[config.mk]
export PLATFORM = ihp-sg13g2
export DESIGN_NAME = time_scan_display
export DESIGN_NICKNAME = d
export VERILOG_FILES = /design/src/rtl/time_scan_display_pkg.sv /design/src/rtl/bcd_to_seg7.sv /design/src/rtl/time_scan_display.sv
export SDC_FILE = /design/constraint.sdc
export NUM_CORES = 1
export LEC_CHECK = 0
export BUFFER_PORTS_ARGS = -buffer_cell sg13g2_buf_2
export CAP_MARGIN = 20
export CORE_AREA = 17 17 190 124
export CTS_CLUSTER_DIAMETER = 80
export DETAILED_ROUTE_END_ITERATION = 8
export DIE_AREA = 0 0 207 141
export GPL_TIMING_DRIVEN = 1
export PLACE_DENSITY_LB_ADDON = 0.1
export SETUP_SLACK_MARGIN = 0.5
export SLEW_MARGIN = 20
export SYNTH_ARGS = -nofsm -noshare
export SYNTH_HDL_FRONTEND = slang
export SYNTH_SLANG_ARGS = --single-unit
[constraint.sdc]
create_clock -name clk -period 2.17 [get_ports clk]
set_clock_uncertainty 0.15 [all_clocks]
set_input_delay 0.5425 -clock clk [delete_from_list [all_inputs] [get_ports clk]]
set_output_delay 0.5425 -clock clk [all_outputs]
set_load 0.05 [all_outputs]
[src/rtl/time_scan_display_pkg.sv]
// Shared types and constants for the multiplexed HH:MM:SS display.
package time_scan_display_pkg;

  localparam int unsigned NUM_DIGITS   = 6;
  localparam int unsigned SCAN_DIV_MIN = 24;
  localparam int unsigned DIGIT_W      = 3;
  localparam int unsigned PRESC_W      = 16;
  localparam int unsigned BIN_W        = 7;
  localparam int unsigned BCD_W        = 4;
  localparam int unsigned SEG_W        = 7;

  localparam logic [BIN_W-1:0] HOUR_LIM = BIN_W'(24);
  localparam logic [BIN_W-1:0] MIN_LIM  = BIN_W'(60);
  localparam logic [BIN_W-1:0] SEC_LIM  = BIN_W'(60);
  localparam logic [BIN_W-1:0] BCD_BASE = BIN_W'(10);

  // Conversion sequencer states
  typedef enum logic [2:0] {
    ST_IDLE   = 3'd0,
    ST_SNAP   = 3'd1,
    ST_CONV_H = 3'd2,
    ST_CONV_M = 3'd3,
    ST_CONV_S = 3'd4,
    ST_DONE   = 3'd5
  } state_e;

  // Segment patterns, bit0 = a ... bit6 = g
  localparam logic [SEG_W-1:0] SEG_0     = 7'h3F;
  localparam logic [SEG_W-1:0] SEG_1     = 7'h06;
  localparam logic [SEG_W-1:0] SEG_2     = 7'h5B;
  localparam logic [SEG_W-1:0] SEG_3     = 7'h4F;
  localparam logic [SEG_W-1:0] SEG_4     = 7'h66;
  localparam logic [SEG_W-1:0] SEG_5     = 7'h6D;
  localparam logic [SEG_W-1:0] SEG_6     = 7'h7D;
  localparam logic [SEG_W-1:0] SEG_7     = 7'h07;
  localparam logic [SEG_W-1:0] SEG_8     = 7'h7F;
  localparam logic [SEG_W-1:0] SEG_9     = 7'h6F;
  localparam logic [SEG_W-1:0] SEG_DASH  = 7'h40;
  localparam logic [SEG_W-1:0] SEG_BLANK = 7'h00;

  // One displayed field (two digits) in BCD, dash marks an out-of-range value
  typedef struct packed {
    logic             dash;
    logic [BCD_W-1:0] tens;
    logic [BCD_W-1:0] units;
  } field_t;

  // Everything one frame displays; s_odd drives the colon-style decimal points
  typedef struct packed {
    field_t h;
    field_t m;
    field_t s;
    logic   s_odd;
  } disp_t;

endpackage

[src/rtl/bcd_to_seg7.sv]
// Combinational BCD digit to seven-segment decoder with dash override.
module bcd_to_seg7
  import time_scan_display_pkg::*;
(
  input  logic [BCD_W-1:0] bcd,
  input  logic             dash,
  output logic [SEG_W-1:0] seg_c
);

  // Dash wins; codes above 9 blank the digit
  always_comb begin
    seg_c = SEG_BLANK;
    if (dash) begin
      seg_c = SEG_DASH;
    end else begin
      case (bcd)
        4'd0:    seg_c = SEG_0;
        4'd1:    seg_c = SEG_1;
        4'd2:    seg_c = SEG_2;
        4'd3:    seg_c = SEG_3;
        4'd4:    seg_c = SEG_4;
        4'd5:    seg_c = SEG_5;
        4'd6:    seg_c = SEG_6;
        4'd7:    seg_c = SEG_7;
        4'd8:    seg_c = SEG_8;
        4'd9:    seg_c = SEG_9;
        default: seg_c = SEG_BLANK;
      endcase
    end
  end

endmodule

[src/rtl/time_scan_display.sv]
// Six-digit scanned HH:MM:SS display with once-per-frame snapshot and
// sequential binary-to-BCD conversion; each frame shows one coherent time.
module time_scan_display
  import time_scan_display_pkg::*;
#(
  parameter int unsigned SCAN_DIV = 1000
) (
  input  logic                  clk,
  input  logic                  rst_n,
  input  logic [BIN_W-1:0]      H,
  input  logic [BIN_W-1:0]      M,
  input  logic [BIN_W-1:0]      S,
  output logic [SEG_W-1:0]      seg,
  output logic [NUM_DIGITS-1:0] an,
  output logic                  dp
);

  localparam logic [PRESC_W-1:0] PRESC_LAST = PRESC_W'(SCAN_DIV - 1);
  localparam logic [DIGIT_W-1:0] DIGIT_LAST = DIGIT_W'(NUM_DIGITS - 1);

  state_e state_q, state_d;

  logic                  started_q;
  logic [PRESC_W-1:0]    presc_q, presc_d;
  logic [DIGIT_W-1:0]    digit_q, digit_d;
  logic                  commit_c;
  disp_t                 disp_q, disp_d;

  logic [BIN_W-1:0]      snap_h_q, snap_m_q, snap_s_q;
  logic [BIN_W-1:0]      snap_h_d, snap_m_d, snap_s_d;
  logic [BIN_W-1:0]      hw_q, mw_q, sw_q, hw_d, mw_d, sw_d;
  logic [BCD_W-1:0]      ht_q, mt_q, st_q, ht_d, mt_d, st_d;
  logic                  hd_q, md_q, sd_q, hd_d, md_d, sd_d;

  logic [BCD_W-1:0]      sel_bcd_c;
  logic                  sel_dash_c;
  logic [SEG_W-1:0]      seg_nxt_c;
  logic [NUM_DIGITS-1:0] an_nxt_c;
  logic                  dp_nxt_c;

  // Prescaler and digit index; the first edge after reset only lights digit 0
  // so that its first dwell is a full SCAN_DIV cycles long
  always_comb begin
    presc_d  = presc_q;
    digit_d  = digit_q;
    commit_c = 1'b0;
    if (started_q) begin
      if (presc_q == PRESC_LAST) begin
        presc_d = '0;
        if (digit_q == DIGIT_LAST) begin
          digit_d  = '0;
          commit_c = (state_q == ST_IDLE) || (state_q == ST_DONE);
        end else begin
          digit_d = digit_q + 1'b1;
        end
      end else begin
        presc_d = presc_q + 1'b1;
      end
    end
  end

  // Display registers load the finished conversion only at the frame boundary
  always_comb begin
    disp_d = disp_q;
    if (commit_c) begin
      disp_d.h.dash  = hd_q;
      disp_d.h.tens  = ht_q;
      disp_d.h.units = hw_q[BCD_W-1:0];
      disp_d.m.dash  = md_q;
      disp_d.m.tens  = mt_q;
      disp_d.m.units = mw_q[BCD_W-1:0];
      disp_d.s.dash  = sd_q;
      disp_d.s.tens  = st_q;
      disp_d.s.units = sw_q[BCD_W-1:0];
      disp_d.s_odd   = snap_s_q[0];
    end
  end

  // Select the BCD digit for the digit about to be enabled
  always_comb begin
    sel_bcd_c  = '0;
    sel_dash_c = 1'b0;
    case (digit_d)
      3'd0: begin sel_bcd_c = disp_d.h.tens;  sel_dash_c = disp_d.h.dash; end
      3'd1: begin sel_bcd_c = disp_d.h.units; sel_dash_c = disp_d.h.dash; end
      3'd2: begin sel_bcd_c = disp_d.m.tens;  sel_dash_c = disp_d.m.dash; end
      3'd3: begin sel_bcd_c = disp_d.m.units; sel_dash_c = disp_d.m.dash; end
      3'd4: begin sel_bcd_c = disp_d.s.tens;  sel_dash_c = disp_d.s.dash; end
      3'd5: begin sel_bcd_c = disp_d.s.units; sel_dash_c = disp_d.s.dash; end
      default: begin sel_bcd_c = '0; sel_dash_c = 1'b0; end
    endcase
  end

  bcd_to_seg7 u_dec (
    .bcd   (sel_bcd_c),
    .dash  (sel_dash_c),
    .seg_c (seg_nxt_c)
  );

  // Anode and decimal point for the digit about to be enabled
  always_comb begin
    an_nxt_c = NUM_DIGITS'(1) << digit_d;
    dp_nxt_c = ((digit_d == 3'd1) || (digit_d == 3'd3)) && !disp_d.s_odd;
  end

  // Conversion sequencer: snapshot at digit 5, then repeated subtract-by-ten
  always_comb begin
    state_d  = state_q;
    snap_h_d = snap_h_q;
    snap_m_d = snap_m_q;
    snap_s_d = snap_s_q;
    hw_d = hw_q; mw_d = mw_q; sw_d = sw_q;
    ht_d = ht_q; mt_d = mt_q; st_d = st_q;
    hd_d = hd_q; md_d = md_q; sd_d = sd_q;
    case (state_q)
      ST_IDLE: begin
        if (started_q && (digit_q == DIGIT_LAST) && (presc_q == '0)) begin
          snap_h_d = H;
          snap_m_d = M;
          snap_s_d = S;
          state_d  = ST_SNAP;
        end
      end
      ST_SNAP: begin
        hd_d = (snap_h_q >= HOUR_LIM);
        md_d = (snap_m_q >= MIN_LIM);
        sd_d = (snap_s_q >= SEC_LIM);
        hw_d = (snap_h_q >= HOUR_LIM) ? '0 : snap_h_q;
        mw_d = (snap_m_q >= MIN_LIM)  ? '0 : snap_m_q;
        sw_d = (snap_s_q >= SEC_LIM)  ? '0 : snap_s_q;
        ht_d = '0;
        mt_d = '0;
        st_d = '0;
        state_d = ST_CONV_H;
      end
      ST_CONV_H: begin
        if (hw_q >= BCD_BASE) begin
          hw_d = hw_q - BCD_BASE;
          ht_d = ht_q + 1'b1;
        end else begin
          state_d = ST_CONV_M;
        end
      end
      ST_CONV_M: begin
        if (mw_q >= BCD_BASE) begin
          mw_d = mw_q - BCD_BASE;
          mt_d = mt_q + 1'b1;
        end else begin
          state_d = ST_CONV_S;
        end
      end
      ST_CONV_S: begin
        if (sw_q >= BCD_BASE) begin
          sw_d = sw_q - BCD_BASE;
          st_d = st_q + 1'b1;
        end else begin
          state_d = ST_DONE;
        end
      end
      ST_DONE: state_d = ST_IDLE;
      default: state_d = ST_IDLE;
    endcase
  end

  // State register
  always_ff @(posedge clk or negedge rst_n) begin
    if (!rst_n) begin
      state_q <= ST_IDLE;
    end else begin
      state_q <= state_d;
    end
  end

  // Datapath and output registers
  always_ff @(posedge clk or negedge rst_n) begin
    if (!rst_n) begin
      started_q <= 1'b0;
      presc_q   <= '0;
      digit_q   <= '0;
      disp_q    <= '0;
      snap_h_q  <= '0;
      snap_m_q  <= '0;
      snap_s_q  <= '0;
      hw_q <= '0; mw_q <= '0; sw_q <= '0;
      ht_q <= '0; mt_q <= '0; st_q <= '0;
      hd_q <= 1'b0; md_q <= 1'b0; sd_q <= 1'b0;
      seg <= '0;
      an  <= '0;
      dp  <= 1'b0;
    end else begin
      started_q <= 1'b1;
      presc_q   <= presc_d;
      digit_q   <= digit_d;
      disp_q    <= disp_d;
      snap_h_q  <= snap_h_d;
      snap_m_q  <= snap_m_d;
      snap_s_q  <= snap_s_d;
      hw_q <= hw_d; mw_q <= mw_d; sw_q <= sw_d;
      ht_q <= ht_d; mt_q <= mt_d; st_q <= st_d;
      hd_q <= hd_d; md_q <= md_d; sd_q <= sd_d;
      seg <= seg_nxt_c;
      an  <= an_nxt_c;
      dp  <= dp_nxt_c;
    end
  end

endmodule

* After elaboration in Yosys (flattened, before gate mapping)
Memory sizes are Yosys's and may differ from the RTL's.
Index checks and enable logic that the tools add are counted.
** Storage, ports and cells
- Register bits after elaboration :: 122
- ROM bits :: 112
- Input bits :: 23
- Output and inout bits :: 14
- Memories kept :: 1
** Memories
- (no name shown) :: words 16, bits a word 7, read ports 1, clocked after Yosys merged registers in 0, wr ports 0, line bcd_to_seg7.sv:16 : case (bcd)
** Operators by class
- $add $sub $neg :: 8
- Order comparisons :: 6
- Equality and inequality tests :: 19
- Shift operators :: 1
- Muxes and demuxes :: 31
- Reductions and logical operators :: 20
** Operator list (number)
- 2-to-1 mux 7 bit :: 7
- one-hot mux 7 bit (2 select lines) :: 3
- 2-to-1 mux 28 bit :: 1
- one-hot mux 4 bit (2 select lines) :: 3
- one-hot mux 4 bit (6 select lines) :: 1
- >= comparator 7 x 4 -> 1 bit (second input constant) :: 3
- 2-to-1 mux 3 bit :: 7
- subtractor 7 x 4 -> 7 bit (second input constant) :: 3
- adder 16 x 1 -> 16 bit (second input constant) :: 1
- equality test 16 x 10 -> 1 bit (second input constant) :: 1
- zero test 16 bit :: 1
- 2-to-1 mux 16 bit :: 1
- equality test 3 bit (second input constant) :: 5
- one-hot mux 3 bit (5 select lines) :: 1
- >= comparator 7 x 6 -> 1 bit (second input constant) :: 2
- adder 4 x 1 -> 4 bit (second input constant) :: 3
- equality test 3 x 2 -> 1 bit (second input constant) :: 4
- 2-to-1 mux 4 bit :: 3
- != test 2 bit (second input constant) :: 6
- AND reduction 2 bit :: 4
- >= comparator 7 x 5 -> 1 bit (second input constant) :: 1
- equality test 3 x 1 -> 1 bit (second input constant) :: 2
- zero test 3 bit :: 2
- nonzero test 2 bit :: 3
- other kinds (10) :: 17

* Depth between registers and ports, before layout
Gate-level depths: netlist of the first run.
An unclocked memory read counts as a cell.
- Depth after elaboration :: 9
- Mapped depth :: 14

* Modules after synthesis
From an unflattened synthesis of the first run, not the netlist that was laid out.
** Unflattened totals
- Cells, all modules :: 559
- Area total of the unflattened synthesis :: 10626.3 um^2
** Modules (own cells, without submodules)
- time_scan_display :: times used 1, cells each 526, area each 10252.5 um^2, seq. area each 5976.6 um^2
- bcd_to_seg7 :: times used 1, cells each 33, area each 373.8 um^2, seq. area each 0.0 um^2

* Least setup slack after synthesis of the first run
Ideal clock, no wire load.
- Kind :: register to register
- From :: register presc_q[6]
- To :: register seg[6]
- Setup time :: 0.119 ns
- Arrival time :: 1.692 ns
- Slack :: 0.209 ns
- Cell stages (with the launch flop) :: 14
- Path buffers :: 4
- Clock period less this slack :: 1.961 ns
- Cell sequence :: dfrbpq_1 -> buf_8 -> nand4_1 -> nor4_2 -> and2_1 -> buf_8 -> buf_16 -> mux2_1 -> a22oi_1 -> and4_1 -> buf_2 -> nand3_1 -> nor2b_1 -> a21o_1
** On the way
- Word-level cells in the longest chain between the ends :: 7
- Elaborated cells between the ends (all ways) :: 19
** Ends and longest elaborated chain
- start: declaration :: line time_scan_display.sv:24 : logic [PRESC_W-1:0] presc_q, presc_d;
- start signal: assignment :: line time_scan_display.sv:192 : presc_q <= presc_d;
- equality test 16 x 10 -> 1 bit * :: line time_scan_display.sv:48 : if (presc_q == PRESC_LAST) begin
- 2-to-1 mux 3 bit or 2-to-1 mux 1 bit (tied branches) :: line time_scan_display.sv:48
- 2-to-1 mux 3 bit or 2-to-1 mux 1 bit (tied branches) :: line time_scan_display.sv:47 : if (started_q) begin
- equality test 3 bit (tied with other cells) :: line time_scan_display.sv:83 : case (digit_d)
- one-hot mux 4 bit (6 select lines) or OR reduction 2 bit (tied branches)
- memory read (16 x 7 bit) or one-hot mux 1 bit (3 select lines) (tied branches)
- 2-to-1 mux 7 bit * :: line bcd_to_seg7.sv:13 : if (dash) begin
- named net seg_nxt_c[6] :: line time_scan_display.sv:37 : logic [SEG_W-1:0] seg_nxt_c;
- end signal: assignment :: line time_scan_display.sv:201 : seg <= seg_nxt_c;
- end: declaration :: line time_scan_display.sv:13 : output logic [SEG_W-1:0] seg,
The timed path passes the listed nets; every way through them passes the cells marked *.
A chain may end at the register's enable or synchronous reset.

* Worst setup path in the final report of the first run
- From :: register presc_q[11]
- To :: register presc_q[14]
** On the way
- Word-level cells in the longest chain between the ends :: 2
- Elaborated cells between the ends (all ways) :: 3
** Ends and longest elaborated chain (line)
- adder 16 x 1 -> 16 bit or equality test 16 x 10 -> 1 bit (tied branches) :: time_scan_display.sv:57, time_scan_display.sv:48
- 2-to-1 mux 16 bit * :: time_scan_display.sv:48
Every way passes the cells marked *; elsewhere a longest branch is shown, timed or not.

==> metrics, run 1 <==
Post-Syn Nets=574; clock sink count=about 120; DRC Markers=0; DR WL Metal3=9750 µm; FILL cells=691; NumNets Final=roughly 770; Total GRT Usage=9.32%; critical path fanouts, max=3; Die ar.=0.0292 mm²; Total Routed Length=20,500 µm; highest clock rate=about 0.46 GHz; Slew Limit Fails=0; worst vdd ir=7.74 mV; global-route wire length before repair=31,400 µm; initial antenna violation count=0; worst r2r dst=presc_q[14]; Int Pwr=between 5 and 6 mW; top layer in use=Metal5; post-synth top area cell=dfrbpq_1; Area Growth Syn to Fin=27.6%; Remaining Overflow, GRT=0; Synthesis Warnings=1; combinational share of power=about 2.8%; worst reg-to-reg path cell count=23; pin count of the biggest net entering global routing=17; maxcap violations=0; sequential cell area fraction in the yosys report=between 50% and 60%; simple-gate share of the synthesized area=17.1%; sw power=0.990 mW; largest family of logic cells by synthesized area=simple AND/OR/NAND/NOR gates; diode count=0; Seq pwr share=between 40% and 50%; Port Buffer Count=36; Mapped Area=0.0106 mm²; outcome=finished, violations left; top-area cell type share of the netlist area=about 57%; Final ANT Viol Nets=0; pwr dens=about 470 mW/mm²; failing checks=max-fanout violations, negative setup slack; setup TNS=-0.0620 ns; Worst Setup EP=presc_q[14]; Slew headroom=about nine tenths; CTS root buf=buf_8; Metal2 Routed Length=just over 10,000 µm; TritonCTS buffer count=49; CP Capture Type=flop; Metal4 routed WL=slightly above 600 µm; number of cell rows=27; Compound-Gate Fraction of Synth Area=9.28%; Post-DP HPWL=13,600 µm; DRT iter0 DRCs=323; Lkg Pwr=approximately 370 nW; worst path required time=2.26 ns; fin crit period=2.20 ns; Reg clk slew, reported paths=roughly 0.03 ns; Tap Cells=0; wire length per cell=27.2 µm; commonest non-fill, non-tap cell in the layout=dfrbpq_1; Final WS setup=-0.0250 ns; DR pass1 iterations=4; Final setup viols=5; Sw Share=15.6%; Worst-Margin Slew=0.268 ns; Tcrit/Tclk final=101%; die height=141 µm; Hold Crit Class=reg2reg; IO Pins=37; total power=6.36 mW; CTS max path bufs=3; multiplexer share of the synthesized area=8.41%; Netlist cell types=35; number of global-route vias before repair=4,847; Synth area leaders=dfrbpq_1 (57%), mux2_1 (8.4%), o21ai_1 (4.3%), nor2_1 (3.6%), nand2_1 (3.1%); share of cells above drive strength 1=21.4%; FF+latch count, synth=122; Setup CP Type=reg2reg; reg2reg setup slack=-0.03 ns; Worst Setup Start Kind=flop; post-synthesis xor/xnor area fraction=3.30%; RR Startpoint=presc_q[11]; RSZ-0062 raised after global routing=yes; max-fanout violation count=1; Fin. Hold Viols=0; Syn Inst Count=551; syn avg cell area=19.2 µm²; Core Region=0.0176 mm²; clock power share=48.1%; routed via count=slightly below 5k; Die W=207 µm; dpl ws=-0.0446 ns; Skew-Pair Late Insertion Delay=0.37 ns; GP Congestion=between 0.4 and 0.5; CTS tree=done; vias per cell=6.38; Initial Util=60.1%; Critical Path Source=presc_q[11]; Worst EP arrival=2.29 ns; most frequent cells in the layout=dfrbpq_1 (117), buf_1 (113), buf_2 (59); H-Tree Depth=5
-- worst min-delay path by stage --
stage | from | to | slack, ns | cells past startpoint
6_report | digit_q[2] | dp | 0.13 | 1
5_1_grt | mw_q[6] | mw_q[6] | 0.15 | 2
4_1_cts | digit_q[2] | dp | 0.13 | 1
3_5_place_dp | mw_q[6] | mw_q[6] | 0.12 | 2
3_3_place_gp | mw_q[6] | mw_q[6] | 0.12 | 2
2_1_floorplan | mw_q[6] | mw_q[6] | 0.11 | 2
-- synth_stat cells, drive strengths merged --
| cell type | n |
|---|---|
| dfrbpq | 122 |
| nor2 | 55 |
| o21ai | 50 |
| mux2 | 49 |
| nand2 | 47 |
| buf | 39 |
| a21oi | 22 |
| nand3 | 20 |
| inv | 15 |
| nand4 | 15 |
| xor2 | 14 |
| and2 | 13 |
| nor3 | 11 |
| a22oi | 10 |
| nor4 | 10 |
| xnor2 | 10 |
| a221oi | 9 |
| nor2b | 8 |
| a21o | 7 |
| nand2b | 7 |
| and4 | 5 |
| or2 | 4 |
| or4 | 4 |
| and3 | 2 |
| or3 | 2 |
| tiehi | 1 |
-- metal layers --
| layer | GRT usage [%] | vias to the layer above |
|---|---|---|
| Metal1 | - | 2434 |
| Metal2 | 21.5 | 2257 |
| Metal3 | 16.3 | 116 |
| Metal4 | 0.0154 | 2 |
| Metal5 | 0 | - |
-- flip-flops by register name (all words and copies together), names as in the netlist, 3 cells and up --
register	flops
sw_q	7
presc_q	16
mw_q	7
state_q	3
snap_s_q	7
seg	7
st_q	4
snap_m_q	7
digit_q	3
mt_q	4
ht_q	4
hw_q	7
disp_q	28
snap_h_q	7
an	6
-- kinds of logic after synthesis --
| family | Yosys count |
|---|---|
| AND/OR/NAND/NOR | 203 |
| flip-flops | 122 |
| AO/OA/AOI/OAI | 98 |
| buffers and inverters | 54 |
| multiplexers | 49 |
| XOR/XNOR | 24 |
| other | 1 |
-- critical path, stage by stage (launching register included) --
cell	delay, ns
dfrbpq_1	0.19
buf_1	0.08
buf_1	0.07
buf_1	0.06
buf_1	0.06
buf_1	0.06
buf_1	0.07
buf_1	0.08
buf_1	0.07
buf_1	0.07
buf_1	0.07
buf_1	0.07
buf_1	0.06
buf_1	0.06
buf_1	0.07
buf_1	0.08
buf_1	0.07
buf_1	0.07
buf_1	0.07
buf_2	0.09
nand3_1	0.11
nor2_2	0.09
buf_1	0.09
xor2_1	0.10
-- repair_timing --
item / CTS / global route
setup endpoints to repair: 38 / 45
gates resized for setup: 42 / 29
setup buffers: 44 / 45
hold buffers: 0 / 0
pin swaps: 24 / 24
-- metrics by stage --
stage | hold slack (ns) | utilization [%] | cells | area (µm²)
2_1_floorplan | 0.105 | - | 551 | 10600
3_3_place_gp | 0.117 | 62.0 | 610 | 10900
3_5_place_dp | 0.120 | 62.0 | 610 | 10900
4_1_cts | 0.128 | 73.8 | 709 | 13000
5_1_grt | 0.148 | 76.7 | 754 | 13500
6_report | 0.128 | 76.7 | 754 | 13500
-- power groups by stage --
stage	clock, mW	sequential [mW]	combinational (mW)
after CTS	3.07	3.13	0.169
after floorplan	0	3.15	0.0849
after detailed placement	0	3.15	0.155
final	3.06	3.13	0.178
after global placement	0	3.14	0.147
after global routing	3.20	3.13	0.194
-- area by class of cell --
type / instances / area [µm²] / area share (%)
tie: 1 / 7.26 / 0.0538
clock buffer: 49 / 1500 / 11.2
timing repair buffer: 187 / 1730 / 12.9
sequential: 122 / 5990 / 44.4
clock inverter: 6 / 32.7 / 0.242
multi-input combinational: 374 / 4140 / 30.7
inverter: 15 / 87.1 / 0.646
Note: power is estimated with default switching activity, not from simulation.
==> run 2: changes to the inputs <==
--- a/config.mk
+++ b/config.mk
@@ -7,10 +7,12 @@
 export LEC_CHECK = 0
 export BUFFER_PORTS_ARGS = -buffer_cell sg13g2_buf_2
 export CAP_MARGIN = 20
-export CORE_AREA = 17 17 190 124
+export CELL_PAD_IN_SITES_DETAIL_PLACEMENT = 0
+export CELL_PAD_IN_SITES_GLOBAL_PLACEMENT = 1
+export CORE_AREA = 17 17 151 181
 export CTS_CLUSTER_DIAMETER = 80
 export DETAILED_ROUTE_END_ITERATION = 8
-export DIE_AREA = 0 0 207 141
+export DIE_AREA = 0 0 168 198
 export GPL_TIMING_DRIVEN = 1
 export PLACE_DENSITY_LB_ADDON = 0.1
 export SETUP_SLACK_MARGIN = 0.5
@@ -18,3 +20,4 @@
 export SYNTH_ARGS = -nofsm -noshare
 export SYNTH_HDL_FRONTEND = slang
 export SYNTH_SLANG_ARGS = --single-unit
+export TNS_END_PERCENT = 100
==> run 2 against run 1 <==
- the run ends with max-fanout violations unresolved
- critical path depth shrank 11
- total power is essentially flat
- core utilization decreased by 15 points
==> metrics, run 2 (synthesized netlist as in run 1, its figures left out) <==
Final setup viols=0; max reg flops=28; CP max-delay cell=and4_1; highest clock rate=0.480 GHz; vias per cell=6.22; RR Startpoint=presc_q[6]; worst reg-to-reg path cell count=12; Die W=168 µm; die height=198 µm; Port Buffer Count=36; diode count=0; wire length per cell=26.7 µm; most flop-heavy register=disp_q; Die ar.=0.0333 mm²; Slew headroom=89.5%; Total GRT Usage=7.89%; initial antenna violation count=0; fin cells=slightly above 700; failing checks=max-fanout violations; CP peak stage delay=0.21 ns; maxcap violations=0; Tcrit/Tclk final=96.1%; global-route wire length before repair=29,800 µm; Tap Cells=0; largest registers=disp_q x28, presc_q x16; Final ANT Viol Nets=0; CTS Hold Bufs=0; Lkg Pwr=605 nW; NumNets Final=729; number of cell rows=42; IO Pins=37; pin count of the biggest net entering global routing=17; Fin. Hold Viols=0; Reg clk slew, reported paths=0.02 ns; fin crit period=2.09 ns; share of cells above drive strength 1=21.5%; TritonCTS buffer count=49; critical path fanouts, max=8; number of global-route vias before repair=4,503; CP cell instances=nand4_1 > buf_2 > nor4_2 > buf_2 > and2_2 > buf_8 > mux2_1 > a22oi_1 > and4_1 > nand3_1 > o21ai_1 > a221oi_1; Slew Limit Fails=0; Hold Path Origin=sw_q[6]; Post-DP HPWL=around 14,000 µm; cell repeated most along the worst path=buf_2; Remaining Overflow, GRT=0; Initial Util=around half; Worst EP arrival=2.16 ns; CTS max path bufs=3; GP Congestion=0.487; Skew-Pair Late Insertion Delay=roughly 0.37 ns; DRT iter0 DRCs=207; CP Capture Type=flop; CTS root buf=buf_8; Core Region=0.0212 mm²; DR pass1 iterations=4; Area Growth Syn to Fin=24.5%; most frequent cells in the layout=dfrbpq_1 (116), buf_1 (73), buf_2 (54); Critical Path Source=presc_q[6]; routed via count=4,413; outcome=finished, violations left; placed insts=about 620; worst vdd ir=9.33 mV; CTS tree=done; pwr dens=483 mW/mm²; worst path required time=2.25 ns; Total Routed Length=18,900 µm; Hold Crit Class=reg2reg; DRC Markers=0; Setup CP Type=reg2reg; H-Tree Depth=5; commonest non-fill, non-tap cell in the layout=dfrbpq_1; worst hold margin=around 0.13 ns; clock sink count=approximately 120; Worst Setup Start Kind=flop; RSZ-0062 raised after global routing=yes; hold depth=2; max-fanout violation count=1; Worst-Margin Slew=0.264 ns
==> run 2: cell count changes in the layout (fill, tap and decap cells not counted), moves of 2 or more <==
cell	before	now
nor2_1	44	46
buf_8	44	42
buf_1	113	73
nor2_2	11	9
buf_4	2	4
buf_2	59	54
==> run 2: worst paths after layout <==
| path | end | slack (ns) |
|---|---|---|
| max in group asynchronous | dp | 1.02 |
| max reg2reg | seg[3] | 0.08 |
| max | seg[3] | 0.08 |
| min reg2reg | sw_q[6] | 0.13 |
| min in group asynchronous | hw_q[2] | 0.41 |
| min | sw_q[6] | 0.13 |
==> run 2: layout make-up <==
| cell class | instances | area [µm²] |
|---|---|---|
| Timing Repair Buffer | 143 | 1430 |
| Clock buffer | 49 | 1500 |
| Tie cell | 1 | 7.26 |
| Inverter | 15 | 87.1 |
| Sequential cell | 122 | 5990 |
| Multi-Input combinational cell | 374 | 4110 |
| Fill cell | 1050 | 8030 |
| Clock inverter | 6 | 32.7 |
==> run 2: where the power goes <==
group	internal, mW	switching [mW]
Sequential	3.11	0.0190
Combinational	0.0975	0.103
Clock	2.19	0.843
==> run 2: metal layers <==
metal	wire length [µm]	share of wire (%)	track usage (%)	up-vias
Metal1	-	-	-	2344
Metal2	10400	55	21.0	1994
Metal3	8040	42	11.7	75
Metal4	523	2.8	0	0
Metal5	0	0	0	-
==> run 2: stage by stage <==
| step | utilization (%) | setup TNS (ns) | cell area (µm²) | total power, mW | setup slack, ns |
|---|---|---|---|---|---|
| 2_1_floorplan | - | 0 | 10600 | 3.23 | 0.242 |
| 3_3_place_gp | 51.6 | 0 | 10900 | 3.30 | 0.0683 |
| 3_5_place_dp | 51.7 | -0.0263 | 10900 | 3.30 | -0.0263 |
| 4_1_cts | 59.9 | 0 | 12700 | 6.35 | 0.0995 |
| 5_1_grt | 62.1 | -0.141 | 13200 | 6.53 | -0.0582 |
| 6_report | 62.1 | 0 | 13200 | 6.36 | 0.0848 |
==> run 2: critical path: cells and delay by family (launching register included) <==
| kind | cells | cell delay, ns |
|---|---|---|
| AND/OR/NAND/NOR | 5 | 0.76 |
| buffers and inverters | 3 | 0.35 |
| AO/OA/AOI/OAI | 3 | 0.33 |
| multiplexers | 1 | 0.17 |
| flip-flops | 1 | 0.18 |
==> run 2: timing repair <==
item | in CTS | in global routing
pin swaps | 16 | 16
cloned | 0 | 0
endpoints found under the setup margin | 40 | 46
resized for setup | 25 | 36
setup buffers | 14 | 26
==> run 3: changes to the inputs <==
--- a/config.mk
+++ b/config.mk
@@ -15,6 +15,7 @@
 export DIE_AREA = 0 0 168 198
 export GPL_TIMING_DRIVEN = 1
 export PLACE_DENSITY_LB_ADDON = 0.1
+export RECOVER_POWER = 50
 export SETUP_SLACK_MARGIN = 0.5
 export SLEW_MARGIN = 20
 export SYNTH_ARGS = -nofsm -noshare
==> run 3 against run 2 <==
- the flow still finishes with violations (max-fanout violations)
- total power about the same
- non-clock buffer count unchanged
- cell count unchanged
- register-to-register slack about the same
- sequential share of layout area about the same
- combinational power about the same
- worst hold slack unchanged
- die area unchanged
- sequential power about the same
- cell area about the same
- setup slack about the same
- clock power about the same
==> metrics, run 3 (synthesized netlist as in run 1, its figures left out) <==
routed via count=4,415; Total GRT Usage=~7.9%; critical path buffer and inverter count=3; critical path fanouts, max=8; maxcap violations=0; area of the multi-input gates=0.00411 mm²; commonest non-fill, non-tap cell in the layout=dfrbpq_1; Tap Cells=0; Setup CP Type=reg2reg; most flop-heavy register=disp_q; worst hold margin=0.126 ns; Lkg Pwr=604 nW; DR pass1 iterations=4; cell repeated most along the worst path=buf_2; CTS tree=done; H-Tree Depth=5; fin cells=710; CTS max path bufs=3; Post-DP Area=between 0.01 and 0.015 mm²; highest clock rate=0.480 GHz; number of global-route vias before repair=4,503; TritonCTS buffer count=49; Top Family by Delay on Critical Path=simple AND/OR/NAND/NOR gates; CP Capture Type=flop; DRT iter0 DRCs=205; max reg flops=28; number of cell rows=42; GP Congestion=0.487; CP peak stage delay=~0.21 ns; vias per cell=6.22; worst vdd ir=between 9 and 10 mV; final instance area=~0.013 mm²; Total Routed Length=~19,000 µm; initial antenna violation count=0; Initial Util=about 50%; wire length per cell=26.7 µm; Remaining Overflow, GRT=0; diode count=0; die height=198 µm; Area Growth Syn to Fin=24.4%; dpl ws=-0.0263 ns; Core Region=around 0.021 mm²; DRC Markers=0; Slew Limit Fails=0; Post-DP HPWL=13,600 µm; pin count of the biggest net entering global routing=17; register area=0.00599 mm²; CP max-delay cell=and4_1; share of cells above drive strength 1=between 20% and 30%; most frequent cells in the layout=dfrbpq_1 (116), buf_1 (75), buf_2 (52); placed insts=roughly 600; fin crit period=around 2.1 ns; Slew headroom=89.5%; Hold Crit Class=reg2reg; CTS root buf=buf_8; RSZ-0062 raised after global routing=yes; largest registers=disp_q x28, presc_q x16; Worst-Margin Slew=0.264 ns; Port Buffer Count=36; failing checks=max-fanout violations; Tcrit/Tclk final=96.1%; FILL cells=1,051; Reg clk slew, reported paths=~0.020 ns; global-route wire length before repair=29,800 µm; Die W=168 µm; clock sink count=122; pwr dens=about 480 mW/mm²; Fin. Hold Viols=0; IO Pins=37; CP cell instances=nand4_1 > buf_2 > nor4_2 > buf_2 > and2_2 > buf_8 > mux2_1 > a22oi_1 > and4_1 > nand3_1 > o21ai_1 > a221oi_1; outcome=finished, violations left; Final setup viols=0; Worst Setup Start Kind=flop; reg2reg setup slack=0.08 ns; max-fanout violation count=1; Final ANT Viol Nets=0; Worst EP arrival=2.16 ns; Skew-Pair Late Insertion Delay=0.37 ns; worst path required time=~2.3 ns; CTS Hold Bufs=0; Final WS setup=0.0847 ns; Die ar.=0.0333 mm²; NumNets Final=729; total power=approximately 6.4 mW
==> run 3: cell types whose count changed in the layout (fill, tap and decap cells not counted) <==
cell / change
buf_2: -2
buf_1: +2
==> run 3: what timing repair did <==
action,CTS,global route
pin swaps,16,16
setup endpoints to repair,40,46
gates resized for setup,25,36
setup buffers,14,26
==> run 3: final cells by class <==
type	count	area share [%]
Sequential cell	122	45.5
Multi-Input combinational cell	374	31.3
Clock buffer	49	11.4
Timing Repair Buffer	143	10.8
Inverter	15	0.662
Clock inverter	6	0.248
Tie cell	1	0.0552
==> run 3: per-layer routing <==
| metal | global-route usage (%) | wire (µm) | part of all wire (%) |
|---|---|---|---|
| Metal5 | 0 | 0 | 0 |
| Metal4 | 0 | 529 | 2.8 |
| Metal3 | 11.7 | 8040 | 42 |
| Metal2 | 21.0 | 10400 | 55 |
==> run 3: where the power goes <==
part           internal (mW)  switching, mW
Clock                   2.19          0.843
Sequential              3.11         0.0190
Combinational         0.0954          0.104
==> run 3: worst paths after layout <==
path	start	end	depth (start not counted)
hold / removal	sw_q[6]	sw_q[6]	2
max in group asynchronous	rst_n	dp	3
hold reg to reg	sw_q[6]	sw_q[6]	2
min in group asynchronous	rst_n	hw_q[2]	2
setup / recovery	presc_q[6]	seg[3]	12
setup reg to reg	presc_q[6]	seg[3]	12
==> run 3: worst min-delay path, delay by kind of cell (launching register included) <==
kind	cells	cell delay, ns
DFF	1	0.17
and+or+nand+nor	1	0.04
buffers and inverters	1	0.03
==> run 3: per-stage QoR <==
step / TNS [ns] / utilization (%)
after CTS: 0 / 59.9
final: 0 / 62.1
after global routing: -0.141 / 62.1
after global placement: 0 / 51.6
after floorplan: 0 / -
after detailed placement: -0.0263 / 51.7
